$ cat config.mk
export PLATFORM = ihp-sg13g2
export DESIGN_NAME = game_move_sequencer
export DESIGN_NICKNAME = d
export VERILOG_FILES = /design/src/rtl/game_move_sequencer.sv
export SDC_FILE = /design/constraint.sdc
export NUM_CORES = 1
export LEC_CHECK = 0
export ABC_AREA = 0
export BUFFER_PORTS_ARGS = -buffer_cell sg13g2_buf_4
export CAP_MARGIN = 20
export CORE_MARGIN = 25
export CORE_UTILIZATION = 40
export DETAILED_ROUTE_END_ITERATION = 8
export PLACE_DENSITY = 0.63
export SLEW_MARGIN = 0
export SYNTH_ARGS = -nofsm -noshare
export SYNTH_HDL_FRONTEND = slang
export SYNTH_SLANG_ARGS = --single-unit
$ cat constraint.sdc
create_clock -name clk -period 2.3 [get_ports clk]
set_input_delay 0.23 -clock clk [delete_from_list [all_inputs] [get_ports clk]]
set_output_delay 0.23 -clock clk [all_outputs]
set_load 0.02 [all_outputs]
$ cat src/rtl/game_move_sequencer.sv
// ---------------------------------------------------------------------------
// game_move_sequencer
//
// Purpose:
//   Game-flow controller for a 2048 board. It turns one-cycle keyboard pulses
//   into move and spawn requests for the board datapath. It also runs the
//   win/lose check after every changed move, and keeps the score and the
//   count of changed moves.
//
// Ports:
//   clk, rst_n               system clock, synchronous active-low reset
//   key_left/up/down/right   one-cycle direction pulses
//   key_start                one-cycle pulse: start / new game
//   key_menu                 one-cycle pulse: back to menu
//   key_reset                one-cycle pulse: restart the game from any state
//   move_req / move_dir      move request (held until move_done) and its direction
//                            (0=left 1=up 2=down 3=right)
//   move_done                datapath finished the move (1-cycle pulse)
//   move_changed, merge_pts  move result, valid together with move_done
//   spawn_req / spawn_done   tile-spawn request (held until done) and its completion
//   has_2048, can_move       board status levels, used in CHECK
//   board_clr                one-cycle board clear pulse
//   state                    MENU=0 PLAY=1 MOVE=2 SPAWN=3 CHECK=4 WON=5 LOST=6 CLEAR=7
//   score                    saturating score
//   moves                    wrapping count of changed moves
//   busy                     high in MOVE, SPAWN, CHECK and CLEAR
//   timeout_err              sticky watchdog error, cleared by CLEAR
//
// Configuration:
//   GAME_PENDING_KEY_EN  when defined, the newest direction key received in
//                        MOVE/SPAWN/CHECK is held in a one-entry buffer. That
//                        key is replayed as soon as the sequencer is back in
//                        PLAY. When undefined, those keys are dropped.
// ---------------------------------------------------------------------------
module game_move_sequencer #(
    parameter int SCORE_W = 20,
    parameter int MOVES_W = 16,
    parameter int PTS_W   = 16,
    parameter int TIMEOUT = 1023
) (
    input  logic               clk,
    input  logic               rst_n,
    input  logic               key_left,
    input  logic               key_up,
    input  logic               key_down,
    input  logic               key_right,
    input  logic               key_start,
    input  logic               key_menu,
    input  logic               key_reset,
    output logic               move_req,
    output logic [1:0]         move_dir,
    input  logic               move_done,
    input  logic               move_changed,
    input  logic [PTS_W-1:0]   merge_pts,
    output logic               spawn_req,
    input  logic               spawn_done,
    input  logic               has_2048,
    input  logic               can_move,
    output logic               board_clr,
    output logic [2:0]         state,
    output logic [SCORE_W-1:0] score,
    output logic [MOVES_W-1:0] moves,
    output logic               busy,
    output logic               timeout_err
);

    localparam logic [2:0] ST_MENU  = 3'd0;
    localparam logic [2:0] ST_PLAY  = 3'd1;
    localparam logic [2:0] ST_MOVE  = 3'd2;
    localparam logic [2:0] ST_SPAWN = 3'd3;
    localparam logic [2:0] ST_CHECK = 3'd4;
    localparam logic [2:0] ST_WON   = 3'd5;
    localparam logic [2:0] ST_LOST  = 3'd6;
    localparam logic [2:0] ST_CLEAR = 3'd7;

    localparam int WD_W  = $clog2(TIMEOUT + 1);
    localparam int SUM_W = ((SCORE_W > PTS_W) ? SCORE_W : PTS_W) + 1;
    localparam logic [WD_W-1:0] WD_LAST = WD_W'(TIMEOUT - 1);

    logic [2:0]         state_q,       state_d;
    logic [1:0]         dir_q,         dir_d;
    logic [SCORE_W-1:0] score_q,       score_d;
    logic [MOVES_W-1:0] moves_q,       moves_d;
    logic [1:0]         spawn_cnt_q,   spawn_cnt_d;
    logic [WD_W-1:0]    wdog_q,        wdog_d;
    logic               timeout_err_q, timeout_err_d;
`ifdef GAME_PENDING_KEY_EN
    logic               pend_valid_q,  pend_valid_d;
    logic [1:0]         pend_dir_q,    pend_dir_d;
`endif

    logic               dir_key;
    logic [1:0]         dir_sel;
    logic [SUM_W-1:0]   score_sum;
    logic [SCORE_W-1:0] score_sat;

    // Direction key decode, with the priority left > up > down > right.
    always_comb begin
        dir_key = key_left | key_up | key_down | key_right;
        if (key_left)      dir_sel = 2'd0;
        else if (key_up)   dir_sel = 2'd1;
        else if (key_down) dir_sel = 2'd2;
        else               dir_sel = 2'd3;
    end

    // Saturating add. The extra carry bit tells us when the sum overflowed the score width.
    always_comb begin
        score_sum = SUM_W'(score_q) + SUM_W'(merge_pts);
        score_sat = (|score_sum[SUM_W-1:SCORE_W]) ? '1 : score_sum[SCORE_W-1:0];
    end

    always_comb begin
        // NOTE: every signal gets a default before the case, so no path can infer a latch.
        state_d       = state_q;
        dir_d         = dir_q;
        score_d       = score_q;
        moves_d       = moves_q;
        spawn_cnt_d   = spawn_cnt_q;
        timeout_err_d = timeout_err_q;
        wdog_d        = '0;

        if (key_reset) begin
            state_d = ST_CLEAR;
        end else begin
            case (state_q)
                ST_MENU: begin
                    if (key_start) state_d = ST_CLEAR;
                end
                ST_CLEAR: begin
                    score_d       = '0;
                    moves_d       = '0;
                    timeout_err_d = 1'b0;
                    spawn_cnt_d   = 2'd2;
                    state_d       = ST_SPAWN;
                end
                ST_PLAY: begin
                    if (key_menu) begin
                        state_d = ST_MENU;
`ifdef GAME_PENDING_KEY_EN
                    end else if (pend_valid_q) begin
                        state_d = ST_MOVE;
                        dir_d   = pend_dir_q;
`endif
                    end else if (dir_key) begin
                        state_d = ST_MOVE;
                        dir_d   = dir_sel;
                    end
                end
                ST_MOVE: begin
                    // A done that arrives on the last watchdog cycle still counts as a completion.
                    if (move_done) begin
                        score_d = score_sat;
                        if (move_changed) begin
                            moves_d     = moves_q + MOVES_W'(1);
                            spawn_cnt_d = 2'd1;
                            state_d     = ST_SPAWN;
                        end else begin
                            state_d = ST_PLAY;
                        end
                    end else if (wdog_q == WD_LAST) begin
                        timeout_err_d = 1'b1;
                        state_d       = ST_MENU;
                    end else begin
                        wdog_d = wdog_q + WD_W'(1);
                    end
                end
                ST_SPAWN: begin
                    // Each done starts a fresh watchdog window for the next spawn, if there is one.
                    if (spawn_done) begin
                        spawn_cnt_d = spawn_cnt_q - 2'd1;
                        if (spawn_cnt_q <= 2'd1) begin
                            spawn_cnt_d = '0;
                            state_d     = ST_CHECK;
                        end
                    end else if (wdog_q == WD_LAST) begin
                        timeout_err_d = 1'b1;
                        state_d       = ST_MENU;
                    end else begin
                        wdog_d = wdog_q + WD_W'(1);
                    end
                end
                ST_CHECK: begin
                    if (has_2048)       state_d = ST_WON;
                    else if (!can_move) state_d = ST_LOST;
                    else                state_d = ST_PLAY;
                end
                ST_WON, ST_LOST: begin
                    if (key_menu)       state_d = ST_MENU;
                    else if (key_start) state_d = ST_CLEAR;
                end
                default: state_d = ST_MENU;
            endcase
        end

`ifdef GAME_PENDING_KEY_EN
        pend_valid_d = pend_valid_q;
        pend_dir_d   = pend_dir_q;
        case (state_q)
            ST_MOVE, ST_SPAWN, ST_CHECK: begin
                // The newest key wins. A key that arrives together with a restart is not captured.
                if (dir_key && !key_reset) begin
                    pend_valid_d = 1'b1;
                    pend_dir_d   = dir_sel;
                end
            end
            ST_PLAY: begin
                if (state_d == ST_MOVE) pend_valid_d = 1'b0;
            end
            default: pend_valid_d = 1'b0;
        endcase
`endif
    end

    // NOTE: reset is synchronous, so it is sampled only on the clock edge, like any other input.
    always_ff @(posedge clk) begin
        if (!rst_n) begin
            // NOTE: sequential state uses non-blocking assignments only.
            state_q       <= ST_MENU;
            dir_q         <= '0;
            score_q       <= '0;
            moves_q       <= '0;
            spawn_cnt_q   <= '0;
            wdog_q        <= '0;
            timeout_err_q <= 1'b0;
`ifdef GAME_PENDING_KEY_EN
            pend_valid_q  <= 1'b0;
            pend_dir_q    <= '0;
`endif
        end else begin
            state_q       <= state_d;
            dir_q         <= dir_d;
            score_q       <= score_d;
            moves_q       <= moves_d;
            spawn_cnt_q   <= spawn_cnt_d;
            wdog_q        <= wdog_d;
            timeout_err_q <= timeout_err_d;
`ifdef GAME_PENDING_KEY_EN
            pend_valid_q  <= pend_valid_d;
            pend_dir_q    <= pend_dir_d;
`endif
        end
    end

    // The requests are decoded from the registered state. They rise on entry to MOVE/SPAWN and
    // drop in the same cycle the state leaves it, whether by done, restart or timeout.
    assign move_req    = (state_q == ST_MOVE);
    assign spawn_req   = (state_q == ST_SPAWN);
    assign board_clr   = (state_q == ST_CLEAR);
    assign busy        = (state_q == ST_MOVE) || (state_q == ST_SPAWN) ||
                         (state_q == ST_CHECK) || (state_q == ST_CLEAR);
    assign move_dir    = dir_q;
    assign state       = state_q;
    assign score       = score_q;
    assign moves       = moves_q;
    assign timeout_err = timeout_err_q;

endmodule
$ cat ihp-sg13g2_excerpts/config.mk
# From ihp-sg13g2/config.mk (excerpt)
# A value set with ?= is a default, which the design's own settings replace.
export DONT_USE_CELLS += \
sg13g2_lgcp_1 \
sg13g2_sighold \
sg13g2_slgcp_1 \
sg13g2_dfrbp_2
export IO_PLACER_V ?= Metal2
export IO_PLACER_H ?= Metal3
export MIN_ROUTING_LAYER    ?= Metal2
export MAX_ROUTING_LAYER    ?= Metal5
$ cat ihp-sg13g2_excerpts/tech.lef
# From ihp-sg13g2/lef/sg13g2_tech.lef (excerpt)
LAYER Metal1
  TYPE ROUTING ;
  DIRECTION HORIZONTAL ;
  PITCH 0.42 ;
  WIDTH 0.16 ;
END Metal1
LAYER Metal2
  TYPE ROUTING ;
  DIRECTION VERTICAL ;
  PITCH 0.48 ;
  WIDTH 0.20 ;
END Metal2
LAYER Metal3
  TYPE ROUTING ;
  DIRECTION HORIZONTAL ;
  PITCH 0.42 ;
  WIDTH 0.20 ;
END Metal3
LAYER Metal4
  TYPE ROUTING ;
  DIRECTION VERTICAL ;
  PITCH 0.48 ;
  WIDTH 0.20 ;
END Metal4
LAYER Metal5
  TYPE ROUTING ;
  DIRECTION HORIZONTAL ;
  PITCH 0.42 ;
  WIDTH 0.20 ;
END Metal5
# From ihp-sg13g2/lef/sg13g2_stdcell.lef (excerpt)
SITE CoreSite
  CLASS CORE ;
  SIZE 0.48 BY 3.78 ;
END CoreSite
$ cat ihp-sg13g2_excerpts/setRC.tcl
# From ihp-sg13g2/setRC.tcl (excerpt)
# kohm/um and pF/um, for estimates until the routed wires are extracted.
set_layer_rc -layer Metal2 -resistance 2.53519E-03 -capacitance 1.69121E-04
set_layer_rc -layer Metal3 -resistance 1.54329E-03 -capacitance 1.82832E-04
set_layer_rc -layer Metal4 -resistance 6.31424E-04 -capacitance 1.66454E-04
set_layer_rc -layer Metal5 -resistance 6.84051E-04 -capacitance 8.57431E-05
set_wire_rc -signal -resistance 2.07259E-03 -capacitance 1.73072E-04
set_wire_rc -clock -resistance 2.48603E-03 -capacitance 1.44812E-04
$ cat ihp-sg13g2_excerpts/cells.lib
/* Excerpt of the cell library that the flow read, with its values unchanged. It holds, for a
   selection of cell families, the type with the most total area after synthesis of run 1. It also
   covers part of the worst setup path after layout of run 1. Delay tables are given for some arcs
   of that path. Of an arc's conditions, only those that set its delay on the path are kept.
   Everything else is left out. */
/* ihp-sg13g2/lib/sg13g2_stdcell_typ_1p20V_25C.lib */
library (sg13g2_stdcell_typ_1p20V_25C) {
  delay_model : table_lookup;
  capacitive_load_unit (1,pf);
  leakage_power_unit : "1pW";
  time_unit : "1ns";
  voltage_unit : "1V";
  nom_temperature : 25;
  nom_voltage : 1.2;
  operating_conditions (sg13g2_stdcell_typ_1p20V_25C) {
    process : 1;
    temperature : 25;
    voltage : 1.2;
  }
  lu_table_template (TIMING_DELAY_7x7ds1) {
    variable_1 : input_net_transition;
    variable_2 : total_output_net_capacitance;
  }
  cell (sg13g2_a21o_1) {
    area : 12.7008;
    pin (X) {
      direction : "output";
      function : "((A1*A2)+B1)";
      timing () {
        related_pin : "A2";
        timing_sense : positive_unate;
        timing_type : combinational;
        when : "!B1";
        cell_rise (TIMING_DELAY_7x7ds1) {
          index_1 ("0.0186, 0.0966, 0.174, 0.3294, 0.6408, 1.263, 2.5074");
          index_2 ("0.001, 0.0234, 0.039, 0.0648, 0.108, 0.18, 0.3");
          values ( \
            "0.0846909, 0.155278, 0.199183, 0.271057, 0.390935, 0.59023, 0.922085", \
            "0.117911, 0.188922, 0.232824, 0.304773, 0.424575, 0.62442, 0.95584", \
            "0.142171, 0.214277, 0.258252, 0.330322, 0.450171, 0.649512, 0.981379", \
            "0.17877, 0.252846, 0.296815, 0.3688, 0.488619, 0.687889, 1.01985", \
            "0.232075, 0.311295, 0.355585, 0.427341, 0.546953, 0.74658, 1.07855", \
            "0.304253, 0.394796, 0.439326, 0.510855, 0.629981, 0.829792, 1.16153", \
            "0.400099, 0.509819, 0.556676, 0.629451, 0.749362, 0.949057, 1.28164" \
          );
        }
      }
    }
    pin (A1) {
      direction : "input";
      capacitance : 0.00271758;
    }
    pin (A2) {
      direction : "input";
      capacitance : 0.00280734;
    }
    pin (B1) {
      direction : "input";
      capacitance : 0.00263163;
    }
  }
  cell (sg13g2_a21oi_1) {
    area : 9.072;
    cell_leakage_power : 114.477;
    pin (Y) {
      direction : "output";
      function : "!((A1*A2)+B1)";
    }
    pin (A1) {
      direction : "input";
      capacitance : 0.00301392;
    }
    pin (A2) {
      direction : "input";
      capacitance : 0.00304949;
    }
    pin (B1) {
      direction : "input";
      capacitance : 0.00287829;
    }
  }
  cell (sg13g2_and4_1) {
    area : 14.5152;
    pin (X) {
      direction : "output";
      function : "(A*B*C*D)";
      timing () {
        related_pin : "D";
        timing_sense : positive_unate;
        timing_type : combinational;
        cell_rise (TIMING_DELAY_7x7ds1) {
          index_1 ("0.0186, 0.0966, 0.174, 0.3294, 0.6408, 1.263, 2.5074");
          index_2 ("0.001, 0.0234, 0.039, 0.0648, 0.108, 0.18, 0.3");
          values ( \
            "0.139669, 0.222515, 0.268042, 0.340424, 0.460277, 0.659686, 0.992166", \
            "0.167619, 0.250848, 0.296248, 0.368772, 0.488779, 0.688332, 1.02136", \
            "0.188147, 0.272422, 0.317811, 0.390374, 0.51056, 0.710065, 1.04319", \
            "0.219707, 0.306693, 0.352879, 0.425586, 0.545731, 0.74549, 1.07782", \
            "0.266848, 0.358678, 0.406037, 0.478739, 0.599117, 0.799065, 1.13135", \
            "0.328531, 0.433812, 0.482444, 0.556144, 0.67682, 0.876498, 1.209", \
            "0.406744, 0.535035, 0.590055, 0.667628, 0.790693, 0.991839, 1.32368" \
          );
        }
      }
    }
    pin (A) {
      direction : "input";
      capacitance : 0.00236977;
    }
    pin (B) {
      direction : "input";
      capacitance : 0.00249579;
    }
    pin (C) {
      direction : "input";
      capacitance : 0.00249119;
    }
    pin (D) {
      direction : "input";
      capacitance : 0.00249915;
    }
  }
  cell (sg13g2_dfrbpq_1) {
    area : 48.9888;
    cell_leakage_power : 510.516;
    pin (Q) {
      direction : "output";
      function : "IQ";
    }
    pin (CLK) {
      direction : "input";
      capacitance : 0.00276968;
    }
    pin (D) {
      direction : "input";
      capacitance : 0.00141962;
    }
    pin (RESET_B) {
      direction : "input";
      capacitance : 0.00508666;
    }
    ff (IQ,IQN) {
      clear : "RESET_B'";
      clocked_on : "CLK";
      next_state : "D";
    }
  }
  cell (sg13g2_nand2_1) {
    area : 7.2576;
    cell_leakage_power : 81.2456;
    pin (Y) {
      direction : "output";
      function : "!(A*B)";
    }
    pin (A) {
      direction : "input";
      capacitance : 0.00288593;
    }
    pin (B) {
      direction : "input";
      capacitance : 0.00297812;
    }
  }
  cell (sg13g2_nor2_1) {
    area : 7.2576;
    cell_leakage_power : 82.9235;
    pin (Y) {
      direction : "output";
      function : "!(A+B)";
    }
    pin (A) {
      direction : "input";
      capacitance : 0.00304068;
    }
    pin (B) {
      direction : "input";
      capacitance : 0.00291906;
    }
  }
  cell (sg13g2_o21ai_1) {
    area : 9.072;
    cell_leakage_power : 126.64;
    pin (Y) {
      direction : "output";
      function : "!((A1+A2)*B1)";
    }
    pin (A1) {
      direction : "input";
      capacitance : 0.00337155;
    }
    pin (A2) {
      direction : "input";
      capacitance : 0.0033406;
    }
    pin (B1) {
      direction : "input";
      capacitance : 0.00320963;
    }
  }
}
-- Use of the excerpt's cells after synthesis of run 1
- instances and area (cell type ; number ; total area (um2)):
    dfrbpq_1 ; 54 ; 2645.4
    nor2_1 ; 70 ; 508.0
    o21ai_1 ; 41 ; 372.0
    a21oi_1 ; 39 ; 353.8
    nand2_1 ; 43 ; 312.1
    a21o_1 ; 8 ; 101.6
    and4_1 ; 2 ; 29.0
    other types (26) ; 239 ; 2470.6
    total ; 496 ; 6792.5

-- Cell delays on the worst setup path of the routed design of run 1
With extracted wires. A load is pins plus wire; the timer also models wire resistance, so a delay can differ from the table's value at that load.
- path type: reg2reg
- clock arrival at the launching flip-flop: 0.2289 ns
- arc by arc (cell type ; arc ; edge in and out ; wire delay to the input (ns) ; input transition (ns) ; load (pF) ; arc delay (ns)):
    dfrbpq_1 ; CLK to Q ; rise to rise ; 0.0000 ; 0.0483 ; 0.0261 ; 0.2433
    a22oi_1 ; A1 to Y ; rise to fall ; 0.0005 ; 0.1118 ; 0.0125 ; 0.1358
    or4_1 ; B to X ; fall to fall ; 0.0001 ; 0.1047 ; 0.0080 ; 0.2370
    a22oi_1 ; A1 to Y ; fall to rise ; 0.0001 ; 0.0561 ; 0.0238 ; 0.2035
    nand3_1 ; C to Y ; rise to fall ; 0.0005 ; 0.2281 ; 0.0192 ; 0.2358
    and3_1 ; B to X ; fall to fall ; 0.0003 ; 0.1912 ; 0.0079 ; 0.1492
    o21ai_1 ; A1 to Y ; fall to rise ; 0.0001 ; 0.0389 ; 0.0065 ; 0.1127
    buf_1 ; A to X ; rise to rise ; 0.0000 ; 0.1064 ; 0.0304 ; 0.1712
    and4_1 ; D to X ; rise to rise ; 0.0004 ; 0.1297 ; 0.0083 ; 0.2036
    a21o_1 ; A2 to X ; rise to rise ; 0.0000 ; 0.0586 ; 0.0039 ; 0.1108
    a221oi_1 ; B1 to Y ; rise to fall ; 0.0000 ; 0.0315 ; 0.0018 ; 0.0543
- arrival: 2.0883 ns
- required time: 2.4043 ns
- slack: 0.3160 ns

==> flow_summary.yaml, run 1 <==
clock_tree:
  cts_resized: 0
  clk_pin_slew_worst_paths_ps: 50
  htreeDepth: 3
  cts_made_buffers: 9
  clockBufferDepth: 2
  root_buffer: "buf_4"
  holdBufCountCts: 0
  post_cts.repair.setup_buffers: 0
  clk_latency_ps: 230
  clock-sinks: 54
  cts_tree: "done"
timing:
  max_freq_mhz: 504
  skew_ps: 8.44
  setup_tns_ps: 0
  fin_crit_ps: 1980
  maxSlewHeadroom: 0.847
  rsz0062_at_grt: "no"
  final_max_slew_viol_count: 0
  setup_viol: 0
  finalHoldViolations: 0
  tightestPinTransition_ps: 384
  finalCritPeriodShare: 0.863
  drv_fanout: 0
  hold_slack_ps: 220
drt:
  wl_metal2_um: 7810
  wl_per_cell_um: 23.0
  antenna_left: 0
  wl_um: 14500
  drtIter0Drc: 224
  firstDrtPassIters: 4
  routed_via_density: 5.80
  vias: 3659
  wl_metal3_um: 6320
  wl_metal4_um: 360
  drc: 0
worst_setup_path:
  path_max_fanout: 7
  critPathLaunchType: "flop"
  crit_top_cell: "a22oi_1"
  timing_worst_setup_path_type: "flop to flop"
  reg2reg_from: "score[1]$_SDFFE_PN0P_"
  cp-startpoint: "score[1]$_SDFFE_PN0P_"
  worst-path-buf-inv: 1
  cp.required_ps: 2400
  max_stage_delay_ps: 240
  cp-end-kind: "flop"
  crit_family: "simple AND/OR/NAND/NOR gates"
  slowest_stage: "dfrbpq_1"
  cp_cell_sequence: "a22oi_1, or4_1, a22oi_1, nand3_1, and3_1, o21ai_1, buf_1, and4_1, a21o_1, a221oi_1"
  crit_arrival_ps: 2090
finish:
  mostFrequentLayoutCells: "buf_4, nor2_1, dfrbpq_1, tiehi, nand2_1"
  area_delta_synth_final_pct: 22.4
  final_cell_area_um2: 8310
  nNetsFinal: 661
  final_common_cell: "buf_4"
  antenna_cells: 0
  n_fill_cell: 1026
  drive_gt1_frac: 0.138
placed_design:
  io_buffers: 75
  dp_hpwl_um: 11800
  routabilityCongestion: 0.511
  place_area_um2: 8170
floorplan:
  die-area_um2: 32500
  die_w_um: 180
  start_util: 0.408
  nWellTaps: 0
  core_area_um2: 16700
  die_h_um: 180
  io_pins: 76
  placementRows: 34
synthesis:
  yosysTopAreaCellShare: 0.389
  syn_area_um2: 6790
  ys_ff_latch: 54
  yosys_warnings: 1
  yosysTopAreaCell: "dfrbpq_1"
  ys_top_cells_by_area: "dfrbpq_1, nor2_1, o21ai_1, a21oi_1, nand2_1"
  avgSynthCellArea_um2: 13.7
  netlist_instances: 496
  synth_cell_types: 33
  synthFlopType: "dfrbpq_1"
  seq_area_frac_synth: 0.389
run_status:
  status: "finished clean"
grt:
  grt_max_degree: 9
  grt_pass1_vias: 3625
  grt_pass1_wl_um: 23000
  grt-ovfl-total: 0
  grt_usage: 0.0595
  grt_antenna_before_repair: 0
worst_hold_path:
  min_from: "rst_n"
  hold_path_class: "primary input to flop"
job:
  maxCapViolCount: 0
power_and_ir_drop:
  p_leak_nw: 552
  peakVddDrop_v: 0.00381
  power_density_nw_per_um2: 227
[through the flow]
step | std cells | utilization | total power (W) | setup slack, ps
2_1_floorplan | 549 | - | 0.00146 | 535
6_report | 631 | 0.499 | 0.00188 | 316
5_1_grt | 631 | 0.499 | 0.00196 | 125
3_3_place_gp | 620 | 0.491 | 0.00155 | 345
3_5_place_dp | 620 | 0.491 | 0.00155 | 299
4_1_cts | 631 | 0.499 | 0.00190 | 322
[power by group]
group,internal [W],switching (W),total (W)
sequential,0.00128,0.0000126,0.00130
combinational,0.000101,0.000140,0.000240
clock,0.000147,0.000200,0.000348
total,0.00153,0.000352,0.00188
[sequential cells by signal, indices dropped and copies added (netlist names)]
name and count:
move_dir 2, moves 16, score 20, spawn_cnt_q 2, state 3, timeout_err 1
wdog_q 10
[kinds of logic (layout without fill, tap and decap cells)]
kind of cell | count (synthesis) | after routing | synth area share
compound gates | 114 | 114 | 0.169
xor+xnor | 38 | 38 | 0.0812
buf+inv | 58 | 140 | 0.0638
flops | 54 | 54 | 0.389
mux | 4 | 4 | 0.0107
other cells | 1 | 54 | 0.00107
simple gates | 227 | 227 | 0.284
[synth_stat cells, drive strengths merged (4+ instances only)]
cell and number:
a21o 8, a21oi 40, a221oi 10, a22oi 15, and2 16, and3 4, buf 27, dfrbpq 54
inv 31, mux2 4, nand2 43, nand2b 8, nand3 28, nand4 7, nor2 70, nor2b 9
nor3 17, nor4 5, o21ai 41, or2 11, xnor2 18, xor2 20
[path summary, 6_finish.rpt]
| path | to | slack, ps | depth (start not counted) |
|---|---|---|---|
| setup / recovery | score[18]$_SDFFE_PN0P_ | 320 | 10 |
| hold reg to reg | timeout_err$_SDFFE_PN0P_ | 290 | 2 |
| setup reg to reg | score[18]$_SDFFE_PN0P_ | 320 | 10 |
| hold / removal | score[11]$_SDFFE_PN0P_ | 220 | 3 |
[worst min-delay path, delay by kind of cell]
| family | cells | cell delay, ps |
|---|---|---|
| simple gates | 2 | 120 |
| buf+inv | 1 | 70 |
[cell type report]
cell class	instances	area, um^2	share of cell area
Clock buffer	9	131	0.0157
Clock inverter	2	10.9	0.00131
Inverter	31	169	0.0203
Multi-Input combinational cell	383	3710	0.446
Sequential cell	54	2650	0.318
Tie cell	54	392	0.0472
Timing Repair Buffer	98	1260	0.151
[layer usage]
layer	global-route usage	vias to the layer above	share of wire
Metal5	0	-	0
Metal4	0.000135	0	0.025
Metal3	0.0924	74	0.44
Metal2	0.152	1635	0.54
Metal1	-	1950	-
Note: power is estimated with default switching activity, not from simulation.
==> run 2, diff against run 1 <==
--- a/config.mk
+++ b/config.mk
@@ -11,7 +11,7 @@
 export CORE_MARGIN = 25
 export CORE_UTILIZATION = 40
 export DETAILED_ROUTE_END_ITERATION = 8
-export PLACE_DENSITY = 0.63
+export PLACE_DENSITY = 0.65
 export SLEW_MARGIN = 0
 export SYNTH_ARGS = -nofsm -noshare
 export SYNTH_HDL_FRONTEND = slang
==> constraint.sdc (replaced) <==
create_clock -name clk -period 1.67 [get_ports clk]
set_input_delay 0.167 -clock clk [delete_from_list [all_inputs] [get_ports clk]]
set_output_delay 0.167 -clock clk [all_outputs]
set_load 0.02 [all_outputs]
==> run 2 against run 1 <==
Wire length up 0.62%. Critical path depth stayed put. Non-clock buffer count rose by 26. Register-to-register slack got worse by 300 ps. First-iteration DRC count decreased by 21%. Sequential share of layout area decreased by 1.1 points. Final area rose by 3.7%. Highest routed layer unchanged. Flip-flop and latch count unchanged. Total power is 41% higher. Largest power group unchanged. Critical endpoint is now score[15]$_SDFFE_PN0P_.
==> flow_summary.yaml, run 2 (synthesis results as in run 1) <==
timing:
  final_max_slew_viol_count: 0
  setup_viol: 0
  hold_slack_ps: 159
  maxSlewHeadroom: 0.886
  rsz0062_at_grt: "yes"
  fin_crit_ps: 1650
  finalCritPeriodShare: 0.990
  skew_ps: 16.6
  worst_slack_ps: 16.5
  drv_fanout: 0
  finalHoldViolations: 0
  max_freq_mhz: 605
  tightestPinTransition_ps: 285
floorplan:
  start_util: 0.408
  die-area_um2: 32500
  nWellTaps: 0
  placementRows: 34
  die_w_um: 180
  die_h_um: 180
  io_pins: 76
  core_area_um2: 16700
clock_tree:
  clockBufferDepth: 2
  clock-sinks: 54
  htreeDepth: 3
  clk_latency_ps: 250
  clk_pin_slew_worst_paths_ps: 50
  cts_tree: "done"
  cts_made_buffers: 9
  holdBufCountCts: 0
  root_buffer: "buf_4"
grt:
  grt-ovfl-total: 0
  grt_pass1_vias: 3679
  grt_antenna_before_repair: 0
  grt-busiest-layer: "Metal2"
  use_metal4: 0
  use_metal3: 0.0998
  grt_pass1_wl_um: 23300
  grt_usage: 0.0604
  metal2_usage: 0.147
  grt_max_degree: 9
drt:
  drc: 0
  firstDrtPassIters: 4
  routed_via_density: 5.63
  drtIter0Drc: 178
  vias: 3724
  wl_per_cell_um: 22.1
  antenna_left: 0
  wl_um: 14600
placed_design:
  dp_hpwl_um: 11700
  io_buffers: 75
  pre_cts_ws_ps: -53.3
  dp_cells: 636
  routabilityCongestion: 0.503
worst_setup_path:
  timing_worst_setup_path_type: "flop to flop"
  path_max_fanout: 3
  rr_worst_depth: 10
  cp-end-kind: "flop"
  reg2reg_slack_ps: 20
  crit_arrival_ps: 1790
  cp.required_ps: 1800
  reg2reg_from: "score[1]$_SDFFE_PN0P_"
  r2r-end: "score[15]$_SDFFE_PN0P_"
  critPathLaunchType: "flop"
finish:
  multi_input_area_um2: 3730
  antenna_cells: 0
  seqCellArea_um2: 2650
  area_delta_synth_final_pct: 26.8
  mostFrequentLayoutCells: "buf_4, nor2_1, tiehi"
  post-route-util: 0.517
  largest_reg_flops: 20
  n_fill_cell: 995
  final_cells: 661
  drive_gt1_frac: 0.156
  nNetsFinal: 687
  final_common_cell: "buf_4"
power_and_ir_drop:
  peakVddDrop_v: 0.00476
  power_density_nw_per_um2: 308
  p_leak_nw: 542
run_status:
  status: "finished clean"
worst_hold_path:
  hold_path_class: "primary input to flop"
  min_from: "key_left"
  hold_end: "move_dir[1]$_SDFFE_PN0P_"
  hold_depth: 3
job:
  maxCapViolCount: 0
-- run 2: changes by cell type in the layout (fill, tap and decap cells not counted), moves of 2 or more --
cell and change:
buf_2 +5, dfrbpq_1 -3, a21oi_2 +2, a21oi_1 -2
buf_1 +22, buf_8 +3, dfrbpq_2 +3
-- run 2: critical path: stages, from the launching register on --
cell and delay (ps):
dfrbpq_2 200, a22oi_1 100, or4_1 230, a22oi_1 130
nand3_1 130, and3_1 120, buf_1 70, nor2b_1 110
a221oi_1 150, or4_1 230, and4_1 80
-- run 2: how the worst max path moves through the flow --
stage                                         to  cells after the start                  start  slack [ps]
after floorplan           score[15]$_SDFFE_PN0P_                     12  score[1]$_SDFFE_PN0P_          -7
after global placement    score[18]$_SDFFE_PN0P_                     11           merge_pts[1]         -10
after detailed placement   score[9]$_SDFFE_PN0P_                     12           merge_pts[1]         -50
after CTS                 score[18]$_SDFFE_PN0P_                     10  score[1]$_SDFFE_PN0P_           6
after global routing      score[15]$_SDFFE_PN0P_                     10  score[2]$_SDFFE_PN0P_        -140
final                     score[15]$_SDFFE_PN0P_                     10  score[1]$_SDFFE_PN0P_          20
-- run 2: metal layers --
| metal | routed length [um] | share of wire | up-vias |
|---|---|---|---|
| Metal2 | 7520 | 0.52 | 1634 |
| Metal5 | 0 | 0 | - |
| Metal1 | - | - | 2007 |
| Metal3 | 6620 | 0.45 | 83 |
| Metal4 | 448 | 0.031 | 0 |
-- run 2: layout make-up --
| cell class | instances | share of cell area |
|---|---|---|
| Multi-Input combinational cell | 383 | 0.433 |
| Sequential cell | 54 | 0.308 |
| Timing Repair Buffer | 124 | 0.175 |
| Tie cell | 54 | 0.0455 |
| Inverter | 31 | 0.0196 |
| Clock buffer | 13 | 0.0185 |
| Clock inverter | 2 | 0.00126 |
-- run 2: timing repair --
action                                  CTS  global route
pin swaps                                 0            15
resized for setup                         1            10
setup buffers                             0            10
endpoints found under the setup margin    1            20
-- run 2: metrics by stage --
step                      setup TNS [ps]  area, um^2  power (W)
after floorplan                    -6.76        7180    0.00201
after global placement             -22.0        8340    0.00214
after detailed placement            -104        8340    0.00215
after CTS                              0        8510    0.00268
after global routing               -1440        8620    0.00277
final                                  0        8620    0.00266
-- run 2: power breakdown --
| part | internal [W] | switching, W | total, W |
|---|---|---|---|
| clock | 0.000230 | 0.000302 | 0.000532 |
| sequential | 0.00177 | 0.0000148 | 0.00178 |
| combinational | 0.000145 | 0.000197 | 0.000342 |
| total | 0.00214 | 0.000514 | 0.00266 |
==> run 3, diff against run 2 <==
--- a/config.mk
+++ b/config.mk
@@ -8,11 +8,15 @@
 export ABC_AREA = 0
 export BUFFER_PORTS_ARGS = -buffer_cell sg13g2_buf_4
 export CAP_MARGIN = 20
+export CELL_PAD_IN_SITES_DETAIL_PLACEMENT = 1
+export CELL_PAD_IN_SITES_GLOBAL_PLACEMENT = 2
 export CORE_MARGIN = 25
-export CORE_UTILIZATION = 40
+export CORE_UTILIZATION = 32
 export DETAILED_ROUTE_END_ITERATION = 8
-export PLACE_DENSITY = 0.65
+export PLACE_DENSITY = 0.8
+export RECOVER_POWER = 50
 export SLEW_MARGIN = 0
 export SYNTH_ARGS = -nofsm -noshare
 export SYNTH_HDL_FRONTEND = slang
 export SYNTH_SLANG_ARGS = --single-unit
+export TNS_END_PERCENT = 10
==> run 3 against run 2 <==
Sequential power barely moved. Total power is 10% higher. Clock skew fell by 13 ps. Utilization down 11 points. Clock-buffer cell count rose by 1. First-iteration DRC count increased by 18%. Final cell count grew 0.61%. Worst setup slack worse by 7.1 ps. Register-to-register slack hardly changed. Via count grew 1.1%. Highest routed layer unchanged. Global-route usage decreased by 0.23 points. Die area up 18%.
==> flow_summary.yaml, run 3 (synthesis results as in run 1) <==
worst_setup_path:
  critPathLaunchType: "flop"
  max_stage_delay_ps: 230
  worst-path-buf-inv: 2
  cp_cell_sequence: "a22oi_1, or4_1, a22oi_1, nand3_1, and3_1, o21ai_1, buf_2, buf_8, nand4_1, a221oi_1"
  cp-end-kind: "flop"
  crit_arrival_ps: 1700
  path_max_fanout: 4
  crit_family: "simple AND/OR/NAND/NOR gates"
  cp.required_ps: 1710
  slowest_stage: "or4_1"
  rr_worst_depth: 10
  crit_top_cell: "a22oi_1"
  worst-path-stages: 10
  timing_worst_setup_path_type: "flop to flop"
floorplan:
  io_pins: 76
  die_h_um: 196
  placementRows: 38
  start_util: 0.326
  nWellTaps: 0
  die_w_um: 196
  core_area_um2: 20800
  die-area_um2: 38300
timing:
  fin_crit_ps: 1660
  setup_viol: 0
  finalHoldViolations: 0
  skew_ps: 3.77
  finalCritPeriodShare: 0.994
  hold_slack_ps: 215
  drv_fanout: 0
  setup_tns_ps: 0
  final_max_slew_viol_count: 0
  maxSlewHeadroom: 0.889
  tightestPinTransition_ps: 278
  rsz0062_at_grt: "yes"
  max_freq_mhz: 602
power_and_ir_drop:
  p_leak_nw: 742
  power_density_nw_per_um2: 348
  p_seq_frac: 0.611
  pwr-share-comb: 0.117
  switching_share: 0.199
  clockPowerShare: 0.272
  peakVddDrop_v: 0.00447
  p_switching_w: 0.000583
  p_int_w: 0.00235
  total_power_w: 0.00293
run_status:
  status: "finished clean"
clock_tree:
  cts_made_buffers: 9
  clk_latency_ps: 180
  cts_tree: "done"
  htreeDepth: 3
  clockBufferDepth: 2
  clock-sinks: 54
  root_buffer: "buf_8"
  holdBufCountCts: 0
  clk_pin_slew_worst_paths_ps: 40
drt:
  drtIter0Drc: 210
  antenna_left: 0
  wl_um: 16700
  wl_per_cell_um: 25.1
  vias: 3764
  firstDrtPassIters: 4
  routed_via_density: 5.66
  drc: 0
finish:
  n_fill_cell: 1571
  antenna_cells: 0
  area_delta_synth_final_pct: 24.0
  mostFrequentLayoutCells: "buf_1, nor2_1, tiehi"
  largest_reg_flops: 20
  nNetsFinal: 690
  final_common_cell: "buf_1"
  post-route-util: 0.405
  final_cells: 665
  drive_gt1_frac: 0.0902
worst_hold_path:
  hold_depth: 3
  hold_path_class: "primary input to flop"
grt:
  grt-ovfl-total: 0
  grt_pass1_vias: 4059
  grt_max_degree: 9
  grt_usage: 0.0581
  grt_pass1_wl_um: 26400
  grt_antenna_before_repair: 0
placed_design:
  dp_cells: 647
  routabilityCongestion: 0.490
  dp_hpwl_um: 13500
  io_buffers: 75
job:
  maxCapViolCount: 0
run 3: changes by cell type in the layout (fill, tap and decap cells not counted), sizes merged:
cell  delta
buf      +4
run 3: per-stage QoR:
| step | cell area (um^2) | setup WS [ps] |
|---|---|---|
| after floorplan | 7180 | -6.76 |
| after global placement | 8390 | -17.6 |
| after detailed placement | 8390 | -56.8 |
| after CTS | 8660 | -9.35 |
| after global routing | 8420 | -125 |
| final | 8420 | 9.38 |
run 3: final timing paths:
kind	from	to	slack (ps)
max	score[1]$_SDFFE_PN0P_	score[18]$_SDFFE_PN0P_	9
min	rst_n	score[13]$_SDFFE_PN0P_	220
max reg2reg	score[1]$_SDFFE_PN0P_	score[18]$_SDFFE_PN0P_	9
min reg2reg	move_dir[1]$_SDFFE_PN0P_	move_dir[1]$_SDFFE_PN0P_	300
run 3: final cells by class:
type	instances	area, um^2	share of cell area
Clock buffer	14	249	0.0295
Clock inverter	2	10.9	0.00129
Inverter	31	169	0.0200
Multi-Input combinational cell	383	3720	0.442
Sequential cell	54	2650	0.314
Tie cell	54	392	0.0465
Timing Repair Buffer	127	1230	0.146
run 3: power by group through the flow:
stage	combinational, W	clock (W)	sequential, W
2_1_floorplan	0.000193	0	0.00181
3_3_place_gp	0.000342	0	0.00181
3_5_place_dp	0.000348	0	0.00181
4_1_cts	0.000351	0.000826	0.00179
5_1_grt	0.000384	0.000870	0.00179
6_report	0.000344	0.000797	0.00179
run 3: what timing repair did:
item / CTS / global route
setup endpoints to repair: 1 / 22
resized for setup: 0 / 7
pin swaps: 7 / 17
setup buffers: 1 / 1
run 3: layer usage:
layer	track usage	part of all wire	up-vias	wire length, um
Metal1	-	-	2023	-
Metal2	0.143	0.55	1703	9120
Metal3	0.0943	0.44	38	7330
Metal4	0	0.012	0	207
Metal5	0	0	-	0
run 3: tightest hold or removal path, delay by kind of cell:
kind                   cells  cell delay [ps]
and+or+nand+nor            2              120
buffers and inverters      1               80
